===== src/rtl/serial_adder_pkg.sv =====
// serial_adder_pkg: shared types and helpers for the digit-serial adder.
//   state_t : control FSM encoding (IDLE / RUN / DONE)
//   cnt_w() : width of a counter that must be able to hold the value n
package serial_adder_pkg;

  typedef enum logic [1:0] {
    IDLE = 2'd0,
    RUN  = 2'd1,
    DONE = 2'd2
  } state_t;

  // Step counter width; clamp to 1 so a degenerate N still yields a legal vector.
  function automatic int cnt_w(input int n);
    return (n < 1) ? 1 : $clog2(n + 1);
  endfunction

endpackage


===== src/rtl/serial_adder_digit_adder.sv =====
// digit_adder: combinational DIGIT-bit ripple-carry adder built from a chain
// of full-adder cells.
//   a, b : DIGIT-bit operand slices
//   ci   : carry into bit 0
//   s    : DIGIT-bit sum slice
//   co   : carry out of bit DIGIT-1
module digit_adder #(
  parameter int DIGIT = 1
) (
  input  logic [DIGIT-1:0] a,
  input  logic [DIGIT-1:0] b,
  input  logic             ci,
  output logic [DIGIT-1:0] s,
  output logic             co
);

  logic [DIGIT:0] c;

  assign c[0] = ci;

  for (genvar i = 0; i < DIGIT; i++) begin : g_fa
    assign s[i]   = a[i] ^ b[i] ^ c[i];
    assign c[i+1] = (a[i] & b[i]) | (c[i] & (a[i] ^ b[i]));
  end

  assign co = c[DIGIT];

endmodule


===== src/rtl/serial_adder.sv =====
// serial_adder: digit-serial a + b + cin, DIGIT bits per clock over
// N = WIDTH/DIGIT cycles, with valid/ready handshakes on both sides.
//   clk, rst_n          : clock, async active-low reset
//   in_valid / in_ready : operand handshake (a, b, cin [, sub])
//   out_valid/out_ready : result handshake (sum, cout [, overflow])
// Optional feature macro SERIAL_ADDER_SUB_EN: adds 'sub' (computes a + ~b + cin)
// and 'overflow' (two's-complement signed overflow of the result).
module serial_adder
  import serial_adder_pkg::*;
#(
  parameter int WIDTH = 8,
  parameter int DIGIT = 1
) (
  input  logic             clk,
  input  logic             rst_n,
  input  logic             in_valid,
  output logic             in_ready,
  input  logic [WIDTH-1:0] a,
  input  logic [WIDTH-1:0] b,
  input  logic             cin,
  output logic             out_valid,
  input  logic             out_ready,
  output logic [WIDTH-1:0] sum,
`ifdef SERIAL_ADDER_SUB_EN
  input  logic             sub,
  output logic             overflow,
`endif
  output logic             cout
);

  localparam int N  = WIDTH / DIGIT;
  localparam int CW = cnt_w(N);

  if (WIDTH < 1 || DIGIT < 1 || (WIDTH % DIGIT) != 0) begin : g_bad_cfg
    $error("serial_adder: WIDTH must be >= 1 and a multiple of DIGIT");
  end

  state_t            state, nxt;
  logic [WIDTH-1:0]  a_sr, b_sr;
  logic              carry;
  logic [CW-1:0]     cnt;
  logic [DIGIT-1:0]  ds;
  logic              dco;
  logic              last;
  logic [WIDTH-1:0]  sum_nxt;
  logic [WIDTH-1:0]  b_in;

`ifdef SERIAL_ADDER_SUB_EN
  assign b_in = sub ? ~b : b;
`else
  assign b_in = b;
`endif

  digit_adder #(.DIGIT(DIGIT)) u_dig (
    .a  (a_sr[DIGIT-1:0]),
    .b  (b_sr[DIGIT-1:0]),
    .ci (carry),
    .s  (ds),
    .co (dco)
  );

  // Result digits enter at the MSB end so after N steps the LSB digit sits at bit 0.
  if (DIGIT == WIDTH) begin : g_sum_full
    assign sum_nxt = ds;
  end else begin : g_sum_shift
    assign sum_nxt = {ds, sum[WIDTH-1:DIGIT]};
  end

  assign last      = (cnt == CW'(N - 1));
  assign in_ready  = (state == IDLE);
  assign out_valid = (state == DONE);

  always_ff @(posedge clk or negedge rst_n) begin
    if (!rst_n) state <= IDLE;
    else        state <= nxt;
  end

  always_comb begin
    nxt = state;
    case (state)
      IDLE:    if (in_valid)  nxt = RUN;
      RUN:     if (last)      nxt = DONE;
      DONE:    if (out_ready) nxt = IDLE;
      default:                nxt = IDLE;
    endcase
  end

  always_ff @(posedge clk or negedge rst_n) begin
    if (!rst_n) begin
      a_sr     <= '0;
      b_sr     <= '0;
      carry    <= 1'b0;
      cnt      <= '0;
      sum      <= '0;
      cout     <= 1'b0;
`ifdef SERIAL_ADDER_SUB_EN
      overflow <= 1'b0;
`endif
    end else begin
      case (state)
        IDLE: if (in_valid) begin
          a_sr  <= a;
          b_sr  <= b_in;
          carry <= cin;
          cnt   <= '0;
        end
        RUN: begin
          sum   <= sum_nxt;
          a_sr  <= a_sr >> DIGIT;
          b_sr  <= b_sr >> DIGIT;
          carry <= dco;
          cnt   <= cnt + CW'(1);
          if (last) begin
            cout <= dco;
`ifdef SERIAL_ADDER_SUB_EN
            // Carry into the MSB is recovered as s ^ a ^ b of that bit.
            overflow <= ds[DIGIT-1] ^ a_sr[DIGIT-1] ^ b_sr[DIGIT-1] ^ dco;
`endif
          end
        end
        default: ;
      endcase
    end
  end

endmodule


===== config.mk =====
export PLATFORM = ihp-sg13g2
export DESIGN_NAME = serial_adder
export DESIGN_NICKNAME = d
export VERILOG_FILES = /design/src/rtl/serial_adder_pkg.sv /design/src/rtl/serial_adder_digit_adder.sv /design/src/rtl/serial_adder.sv
export SDC_FILE = /design/constraint.sdc
export NUM_CORES = 1
export LEC_CHECK = 0
export ABC_AREA = 1
export BUFFER_PORTS_ARGS = -buffer_cell sg13g2_buf_4
export CORE_ASPECT_RATIO = 0.75
export CORE_MARGIN = 22
export CORE_UTILIZATION = 45
export CTS_BUF_LIST = sg13g2_buf_4 sg13g2_buf_8
export CTS_CLUSTER_DIAMETER = 200
export CTS_CLUSTER_SIZE = 7
export DETAILED_ROUTE_END_ITERATION = 6
export GPL_TIMING_DRIVEN = 0
export PLACE_DENSITY_LB_ADDON = 0.2
export SLEW_MARGIN = 20
export SYNTH_ARGS = -nofsm -noshare
export SYNTH_HDL_FRONTEND = slang
export SYNTH_HIERARCHICAL = 1
export SYNTH_SLANG_ARGS = --single-unit

===== constraint.sdc =====
create_clock -name clk -period 1.3 [get_ports clk]
set_input_delay 0.13 -clock clk [delete_from_list [all_inputs] [get_ports clk]]
set_output_delay 0.13 -clock clk [all_outputs]
set_load 0.1 [all_outputs]

# Yosys cells after proc, flatten, opt, wreduce, memory -nomap -nowiden
# Index checks and enable logic that the tools add are counted.
[word_totals] ff_bits=32 input_bits=21 wordCells=36
[classes] n_addsub=1 n_eq_ne=6 n_mux=12 bitwise_logic=5 n_reduce_logical=5
[ops] cell="8-bit case mux with 2 select lines" count=2
[ops] cell="8-bit two-way mux" count=2
[ops] cell="4-bit case mux with 2 select lines" count=1
[ops] cell="2-bit two-way mux" count=3
[ops] cell="2-bit case mux with 3 select lines" count=1
[ops] cell="4-bit by 1-bit adder with 4-bit output, second input constant" count=1
[ops] cell="4-bit by 3-bit equality test with 1-bit output, second input constant" count=1
[ops] cell="4-bit two-way mux" count=1
[ops] cell="2-bit != test, second input constant" count=2
[ops] cell="2-bit AND reduction" count=2
[ops] cell="3-bit AND reduction" count=1
[ops] cell="1-bit AND" count=2
[ops] cell="2-bit by 1-bit equality test with 1-bit output, second input constant" count=1
[ops] cell="2-bit equality test, second input constant" count=1
[ops] cell="2-bit zero test" count=1
[ops] cell="2-bit by 1-bit != test with 1-bit output, second input constant" count=1
[ops] cell="1-bit case mux with 2 select lines" count=1
[ops] cell="2-bit nonzero test" count=1
[ops] cell="1-bit XOR" count=2
[ops] cell="1-bit two-way mux" count=1
[ops] cell="1-bit OR" count=1

# Longest topological paths before layout
# Gate-level depths: netlist of run 1.
[depth] ltp_word=4 mapped_depth=8

# Cells and area by module
# The synthesis of run 1 kept the hierarchy.
[by_module_without_submodules] mod="serial_adder" instances=1 cells_per_inst=188 area_each_um2=2799.6 seq_area_each_um2=1567.6
[by_module_without_submodules] mod="digit_adder" instances=1 cells_per_inst=11 area_each_um2=88.9 seq_area_each_um2=0.0

# Worst setup path before layout of run 1
# OpenSTA, ideal clock, no wires.
[synth_timing] kind="register -> register" startpoint="register state[0]" endpoint="register cnt[3]" setup_ns=0.121 arrival_ns=1.129 setup_slack_ns=0.050 path_stages_with_launch=5 path_buffers=0 cell_sequence="dfrbpq_1 nor2_1 nand2_1 nand3_1 nand2_1"
[synth_via] elab_chain_len=3 word_cells_on_any_way=6 classes_between="eq/ne (2); mux (1); reduce/logical (3)"
[synth_lines] item="from (decl)" line="serial_adder.sv:38" rtl="state_t state, nxt;"
[synth_lines] item="from (signal assigned)" line="serial_adder.sv:75" rtl="else state <= nxt;"
[synth_lines] item="2-bit zero test *"
[synth_lines] item="via in_ready" line="serial_adder.sv:17" rtl="output logic in_ready,"
[synth_lines] item="2-bit != test (no source line) or 2-bit nonzero test (tied branches)"
[synth_lines] item="2-bit AND reduction (no source line)"
[synth_lines] item="to (signal assigned)" line="serial_adder.sv:112" rtl="cnt <= cnt + CW'(1);"
[synth_lines] item="to (decl)" line="serial_adder.sv:41" rtl="logic [CW-1:0] cnt;"
# The timed path passes the listed nets; every way through them passes the cells marked *.
# A chain may end at the register's enable or synchronous reset.

# Final worst setup path of run 1
[layout_timing] startpoint="register state[0]" endpoint="register carry"
[layout_via] elab_chain_len=3 word_cells_on_any_way=6 classes_between="eq/ne (2); mux (1); reduce/logical (3)"
[layout_lines] item="2-bit by 1-bit equality test with 1-bit output or 2-bit zero test (tied branches)" line="serial_adder.sv:100" rtl="case (state)"
[layout_lines] item="2-bit nonzero test (no source line) or 2-bit != test (tied branches)"
[layout_lines] item="2-bit AND reduction (no source line)"
[layout_lines] item="to (signal assigned)" line="serial_adder.sv:104" rtl="carry <= cin;"
[layout_lines] item="to (signal assigned)" line="serial_adder.sv:111" rtl="carry <= dco;"
[layout_lines] item="to (decl)" line="serial_adder.sv:40" rtl="logic carry;"
# Several ways; a longest one is shown, not always the timed one.

==> results of run 1 <==
[per-layer routing]
metal / vias up / GRT usage (%)
Metal1: 748 / -
Metal5: - / 0
Metal2: 595 / 12.30
Metal3: 21 / 9.239
Metal4: 0 / 0
[flip-flops by register name, indices dropped and copies added, names as in the netlist]
| name | count |
|---|---|
| a_sr | 8 |
| b_sr | 8 |
| carry | 1 |
| cnt | 4 |
| cout | 1 |
| state | 2 |
| sum | 8 |
[critical path: cells and delay by family (launching register included)]
family | cells | cell delay (ps)
buf+inv | 6 | 630
simple gates | 2 | 100
flops | 1 | 210
compound gates | 1 | 110
[cells by family after synthesis]
group | count (synthesis)
flops | 32
buf+inv | 37
simple gates | 96
xor+xnor | 1
compound gates | 33
[area by class of cell]
class / instances / area, µm²
clock buffers: 9 / 130.6
inverters: 29 / 166.9
plain buffers: 8 / 123.4
multi-input cells: 130 / 1031
flip-flops and latches: 32 / 1568
fillers: 359 / 2693
repair buffers: 45 / 558.8
[power groups by stage]
stage                     Clock (µW)  Sequential [µW]  Combinational, µW
after floorplan                    0             2550                882
after global placement             0             2120               1760
after detailed placement           0             2130               1850
after CTS                        479             2120               1860
after global routing             519             2150               2040
final                            464             2120               1860
[worst paths after layout]
check | startpoint | to | slack, ps | cells past startpoint
setup / recovery | state[0] | carry | 120 | 9
hold / removal | b[7] | b_sr[7] | 80 | 3
setup reg to reg | state[0] | carry | 120 | 9
hold reg to reg | cout | cout | 290 | 2
max in group asynchronous | rst_n | b_sr[2] | 740 | 3
min in group asynchronous | rst_n | sum[1] | 250 | 2
[layout by cell type (no fill, tap or decap)]
cell type / count
a21oi_1: 7
nor2b_1: 1
buf_4: 44
nand2b_1: 1
nand3_1: 5
o21ai_1: 26
nand2_2: 2
nor2_1: 9
xnor2_1: 1
buf_1: 10
inv_1: 26
buf_8: 2
dfrbpq_1: 32
buf_2: 6
nand2_1: 78
inv_4: 1
inv_2: 2
[timing repair]
| item | in CTS | in global routing |
|---|---|---|
| cloned | 0 | 0 |
| gates resized for setup | 2 | 2 |
| setup buffers | 0 | 0 |
| endpoints found under the setup margin | 8 | 6 |
[per-stage QoR]
| stage | util [%] | area (µm²) |
|---|---|---|
| after detailed placement | 54.86 | 3440 |
| after floorplan | - | 2889 |
| after global routing | 57.06 | 3578 |
| final | 57.06 | 3578 |
| after CTS | 57.00 | 3574 |
| after global placement | 53.24 | 3339 |
==> impl_metrics.ini, run 1 <==
[outcome]
status = complete, no violations

[timing]
whs_ps = 79.08
setup_ws_ps = 120.3
setup_violations = 0
worst_pin_slew_ps = 237.5
rsz0062_at_grt = false
finalCriticalPeriod_ps = 1180
clock-skew-final_ps = 2.888
fin_crit_sh_pct = 90.74
slew_violations = 0
fin_tns_setup_ps = 0
hold_viol_final = 0
fmax_mhz = 847.7
slew_headroom_pct = 90.53
drv_fanout = 0

[global_routing]
grt_pass1_wl_mm = 8.546
antenna_found_initial = 0
grt_usage_pct = 5.300
grt_pass1_vias = 1442
overflow = 0
grt_max_degree = 9

[setup_path]
crit_chain = o21ai_1 -> buf_4 -> buf_2 -> inv_4 -> buf_2 -> buf_8 -> buf_2 -> nand2_1 -> nand2_1
critPathKind = reg2reg
start_kind = register
arrival_ps = 1280
required_ps = 1400
cpPeakStageDelay_ps = 210
slowest_stage = dfrbpq_1
cp-end-kind = register
path_max_fanout = 8
crit_path_frequent_cell = buf_2

[pwr]
netSwitchingPower_uw = 1598
p_clk_share_pct = 10.4
peakVddDrop_mv = 10.17
p_int_uw = 2842
leakage_uw = 0.1881
combinationalPowerShare_pct = 41.9
p_sw_share_pct = 35.99
power_density_nw_per_um2 = 1241
pwr-share-seq_pct = 47.7
power_uw = 4441

[drt]
wirelength_metal2_mm = 2.677
post_drt_wl_per_cell_um = 21.11
num_vias = 1364
viasPerCell = 5.391
drc_errors = 0
antenna_left = 0
firstDrtPassIters = 4
drt_iter0_markers = 63
routed.top_layer = Metal4
wl_metal3_mm = 2.534
routed_wl_mm = 5.340
route.metal4.wl_um = 128

[clock_tree]
cts_tree = built
clk_pin_slew_worst_paths_ps = 40
cts.path.max_buffers = 2
cts_max_level = 3
numCtsBuffers = 9
clk_latency_ps = 220
cts_hold_buf = 0
cts.sinks = 32
cts_root_buffer = buf_4

[place]
dp.cells = 244
pre_cts_ws_ps = -57.66
place.gp.congestion = 0.4729
numPortBuffers = 31
hpwlAfterDp_mm = 4.180

[floorplanning]
io_pins = 32
design.core.area_um2 = 6271
die_area_um2 = 15480
rows = 18
initial_core_util_pct = 46.06
n_tap_cell = 0
die_width_um = 136.5
die_h_um = 113.4

[layout]
fin_cells = 253
layout-drive-gt1-share_pct = 22.53
area_growth_pct = 23.87
nets = 276
n_antenna_cell = 0

[yosys]
ys_types = 16
synth_xor_area_share_pct = 0.5025
post-synth-top-area-cell = dfrbpq_1
netlist.area_leader.share_pct = 54.27
synth_comb_area_leader = simple AND/OR/NAND/NOR gates
muxShareOfSynthArea_pct = 0
avgSynthCellArea_um2 = 14.52
ys_ff_latch = 32
synth_compound_area_share_pct = 10.36
synth_nets = 220
syn_inst = 199
yosysMostFrequentCell = nand2_1
seq_area_frac_synth_pct = 54.27
synth.area.top_cells = dfrbpq_1 54%, nand2_1 20%, o21ai_1 8.2%
yosys.area_share.simple_pct = 24.81
synthFlopType = dfrbpq_1
ys_warn_count = 4
ys_top_cells_by_count = 78 x nand2_1, 32 x dfrbpq_1, 26 x inv_1, 26 x o21ai_1, 9 x nor2_1
netlist_area_um2 = 2889

[flow_run]
maxCapViolCount = 0

[min_path]
hp-class = in2reg
(Power assumes the default switching activity.)
==> inputs of run 2 (changes only) <==
- ABC_AREA: 1 -> default
- CTS_BUF_LIST: sg13g2_buf_4 sg13g2_buf_8 -> default
==> impl_metrics.ini, run 2 <==
[timing]
clock-skew-final_ps = 2.992
finalCriticalPeriod_ps = 1199
fmax_mhz = 833.8
fin_crit_sh_pct = 92.26
rsz0062_at_grt = false
setup_violations = 0
worst_pin_slew_ps = 225.7
slew_headroom_pct = 91.00
slew_violations = 0
hold_viol_final = 0
fin_tns_setup_ps = 0
drv_fanout = 0

[yosys]
netlist_area_um2 = 2798
ys_ff_latch = 32
avgSynthCellArea_um2 = 24.12
ys_warn_count = 4
seq_area_frac_synth_pct = 56.03
syn_inst = 116
synth.area.top_cells = dfrbpq_1 56%, mux2_1 27%, buf_8 3.4%
muxShareOfSynthArea_pct = 26.59
yosysMostFrequentCell = mux2_1
post-synth-top-area-cell = dfrbpq_1
ys_top_cells_by_count = 41 x mux2_1, 32 x dfrbpq_1, 9 x o21ai_1
yosys.area_share.simple_pct = 6.226
ys_types = 22
synthFlopType = dfrbpq_1
netlist.area_leader.share_pct = 56.03
synth_nets = 137
synth_comb_area_leader = multiplexers
synth_xor_area_share_pct = 1.038
synth_compound_area_share_pct = 4.084

[layout]
area_growth_pct = 23.22
top_regs = a_sr x8, b_sr x8, sum x8
layout-drive-gt1-share_pct = 29.09
mostFrequentLayoutCell = mux2_1
n_antenna_cell = 0
fin_util_pct = 59.13
nets = 188
final_cell_mix = 41 x mux2_1, 40 x buf_4, 32 x dfrbpq_1

[setup_path]
path_max_fanout = 8
start_kind = register
rr_worst_depth = 6
required_ps = 1410
r2r-end = a_sr[3]
reg2reg_slack_ps = 100
cp-end-kind = register
critPathKind = reg2reg
r2r-start = state[0]
arrival_ps = 1300

[floorplanning]
rows = 17
die_area_um2 = 15160
die_width_um = 135.1
die_h_um = 112.3
initial_core_util_pct = 47.99
n_tap_cell = 0
io_pins = 32
design.core.area_um2 = 5830

[clock_tree]
clk_latency_ps = 220
cts_hold_buf = 0
cts_root_buffer = buf_4
cts.sinks = 32
cts_max_level = 3
cts.path.max_buffers = 2
clk_pin_slew_worst_paths_ps = 40
cts_tree = built
numCtsBuffers = 9
cts_resized = 0
post-cts-setup-buffer-count = 0

[global_routing]
antenna_found_initial = 0
grt_max_degree = 9
grt_pass1_wl_mm = 7.243
overflow = 0
grt_pass1_vias = 1138
grt_usage_pct = 4.568

[pwr]
p_clk_share_pct = 10.5
pwr-share-seq_pct = 47.7
p_sw_share_pct = 29.69
combinationalPowerShare_pct = 41.8
peakVddDrop_mv = 8.579
power_density_nw_per_um2 = 1307
leakage_uw = 0.1759
netSwitchingPower_uw = 1338
p_int_uw = 3168

[place]
place.gp.congestion = 0.5029
hpwlAfterDp_mm = 3.384
numPortBuffers = 31

[drt]
drt_iter0_markers = 46
num_vias = 985
routed_wl_mm = 4.399
antenna_left = 0
post_drt_wl_per_cell_um = 26.66
firstDrtPassIters = 4
drc_errors = 0
viasPerCell = 5.970

[flow_run]
maxCapViolCount = 0

[min_path]
min_path_cells = 2
min_to = state[1]
min-delay-start = out_ready
hp-class = in2reg

[outcome]
status = complete, no violations
run 2: power by group through the flow:
stage / clock [µW] / combinational [µW] / sequential [µW]
finish: 473 / 1880 / 2150
global route: 524 / 2010 / 2200
CTS: 486 / 1910 / 2160
detailed placement: 0 / 1890 / 2170
global placement: 0 / 1850 / 2150
floorplan: 0 / 1060 / 2580
run 2: per-layer routing:
| metal | global-route usage (%) | vias up | wire length [µm] |
|---|---|---|---|
| Metal4 | 0 | 0 | 60 |
| Metal1 | - | 535 | - |
| Metal3 | 7.406 | 6 | 1986 |
| Metal2 | 11.35 | 444 | 2352 |
| Metal5 | 0 | - | 0 |
run 2: cells by family after synthesis:
group / Yosys count
XOR/XNOR: 2
buffers and inverters: 10
flip-flops: 32
multiplexers: 41
AND/OR/NAND/NOR: 19
AO/OA/AOI/OAI: 12
run 2: cell type report:
class                      instances  area [µm²]
fill                             295        2382
sequential                        32        1568
multi-input combinational         74        1065
timing repair buffer              40       515.3
buffer                             6       147.0
clock buffer                       9       130.6
inverter                           4       21.77
run 2: per-stage QoR:
| step | power [µW] | std cells | cell area (µm²) | hold slack [ps] | worst slack [ps] |
|---|---|---|---|---|---|
| after floorplan | 3639 | 116 | 2801 | 211.7 | 251.4 |
| after global placement | 4000 | 147 | 3251 | 290.0 | 346.1 |
| after detailed placement | 4062 | 156 | 3317 | 300.8 | 103.2 |
| after CTS | 4549 | 165 | 3447 | 59.24 | 81.11 |
| after global routing | 4727 | 165 | 3447 | 58.89 | 14.37 |
| final | 4506 | 165 | 3447 | 78.44 | 100.7 |
run 2: worst max-delay path by stage:
stage          cells after the start       to     start
6_report                           6  a_sr[3]  state[0]
5_1_grt                            6  a_sr[3]  state[0]
4_1_cts                            6  a_sr[3]  state[0]
3_5_place_dp                       6  a_sr[3]  state[0]
3_3_place_gp                       5  a_sr[6]  state[0]
2_1_floorplan                      4  b_sr[7]  state[1]
run 2: worst max-delay path, cell delays in order, from the launching register on:
cell      delay (ps)
dfrbpq_1         240
nor2_2           150
or2_1            120
buf_8             90
buf_8             70
buf_1            200
mux2_1           210
==> inputs of run 3 (changes only) <==
- REMOVE_ABC_BUFFERS: default -> 1
- clock period: 1.3 -> 1.4 ns (I/O delays scaled with it)
==> impl_metrics.ini, run 3 (same netlist as run 2, synthesis figures left out) <==
[setup_path]
worstPathBufferInverterCount = 4
cpPeakStageDelay_ps = 180
path_max_fanout = 8
crit_chain = buf_1 -> nand2b_2 -> buf_1 -> buf_4 -> buf_4 -> mux2_1 -> mux2_1
start_kind = register
required_ps = 1500
critPathKind = reg2reg
slowest_stage = dfrbpq_1
rr_worst_depth = 7
cp-end-kind = register
cp_top_family = buffers and inverters
path_depth = 7
arrival_ps = 1390

[clock_tree]
cts_root_buffer = buf_4
numCtsBuffers = 9
post-cts-setup-buffer-count = 0
cts_hold_buf = 0
cts_tree = built
cts.sinks = 32
clk_pin_slew_worst_paths_ps = 40
clk_latency_ps = 220
cts_max_level = 3
cts.path.max_buffers = 2

[drt]
num_vias = 945
routed_wl_mm = 4.384
wirelength_metal2_mm = 2.384
viasPerCell = 5.798
post_drt_wl_per_cell_um = 26.90
firstDrtPassIters = 3
antenna_left = 0
drc_errors = 0
drt_iter0_markers = 32
wl_metal3_mm = 1.996
route.metal4.wl_um = 2
routed.top_layer = Metal4

[layout]
multiInputGateArea_um2 = 1061
layout-drive-gt1-share_pct = 28.22
mostFrequentLayoutCell = buf_4
final-seq-area_um2 = 1568
final_cell_mix = 42 x buf_4, 41 x mux2_1, 32 x dfrbpq_1
fin_area_um2 = 3344
area_growth_pct = 19.52
top_regs = a_sr x8, b_sr x8, sum x8
nFillCells = 289
fin_util_pct = 57.36
nets = 186
n_antenna_cell = 0

[timing]
fmax_mhz = 776.2
rsz0062_at_grt = false
drv_fanout = 0
fin_crit_sh_pct = 92.02
fin_tns_setup_ps = 0
worst_pin_slew_ps = 229.1
slew_violations = 0
clock-skew-final_ps = 2.283
hold_viol_final = 0
setup_violations = 0
slew_headroom_pct = 90.86
finalCriticalPeriod_ps = 1288
whs_ps = 67.64

[floorplanning]
die_width_um = 135.1
initial_core_util_pct = 47.99
die_h_um = 112.3
io_pins = 32
rows = 17
die_area_um2 = 15160
n_tap_cell = 0
design.core.area_um2 = 5830

[pwr]
power_density_nw_per_um2 = 1212
leakage_uw = 0.1818
peakVddDrop_mv = 8.573

[global_routing]
grt_usage_pct = 4.384
grt_pass1_vias = 1069
grt_pass1_wl_mm = 6.890
overflow = 0
grt_max_degree = 9
antenna_found_initial = 0

[min_path]
min_path_cells = 2
hp-class = in2reg

[place]
numPortBuffers = 31
place.gp.congestion = 0.5151
placed_area_um2 = 3195
hpwlAfterDp_mm = 3.362

[outcome]
status = complete, no violations

[flow_run]
maxCapViolCount = 0
## run 3: final cells by class
class | instances | area share, %
Multi-Input combinational cell | 74 | 31.74
Inverter | 4 | 0.6511
Timing Repair Buffer | 44 | 16.82
Sequential cell | 32 | 46.88
Clock buffer | 9 | 3.907
## run 3: metal layers
layer	vias up	GRT usage (%)
Metal1	527	-
Metal2	416	10.75
Metal3	2	7.216
Metal4	0	0
Metal5	-	0
## run 3: report_power, final
| group | total, µW | internal (µW) | switching, µW |
|---|---|---|---|
| Combinational | 1620 | 785 | 832 |
| Sequential | 2000 | 1820 | 184 |
| Clock | 434 | 234 | 200 |
## run 3: worst paths after layout
path,startpoint,to,slack [ps]
setup / recovery,state[1],carry,110
hold / removal,out_ready,state[1],70
max in group asynchronous,rst_n,carry,600
min in group asynchronous,rst_n,b_sr[1],250
setup reg to reg,state[1],carry,110
hold reg to reg,a_sr[7],a_sr[7],310
## run 3: worst reg2reg max path, stage by stage (launching register included)
cell and delay (ps):
dfrbpq_1 180, buf_1 150, nand2b_2 130, buf_1 130, buf_4 160, buf_4 140, mux2_1 170, mux2_1 110
## run 3: timing repair
action	in CTS	in global routing
setup endpoints to repair	8	8
resized for setup	2	4
cloned	0	0
## run 3: through the flow
stage	power [µW]	std cells	setup WS [ps]
after floorplan	3216	110	70.12
after global placement	3557	141	88.02
after detailed placement	3623	154	-121.8
after CTS	4075	163	28.79
after global routing	4246	163	24.80
final	4053	163	111.7
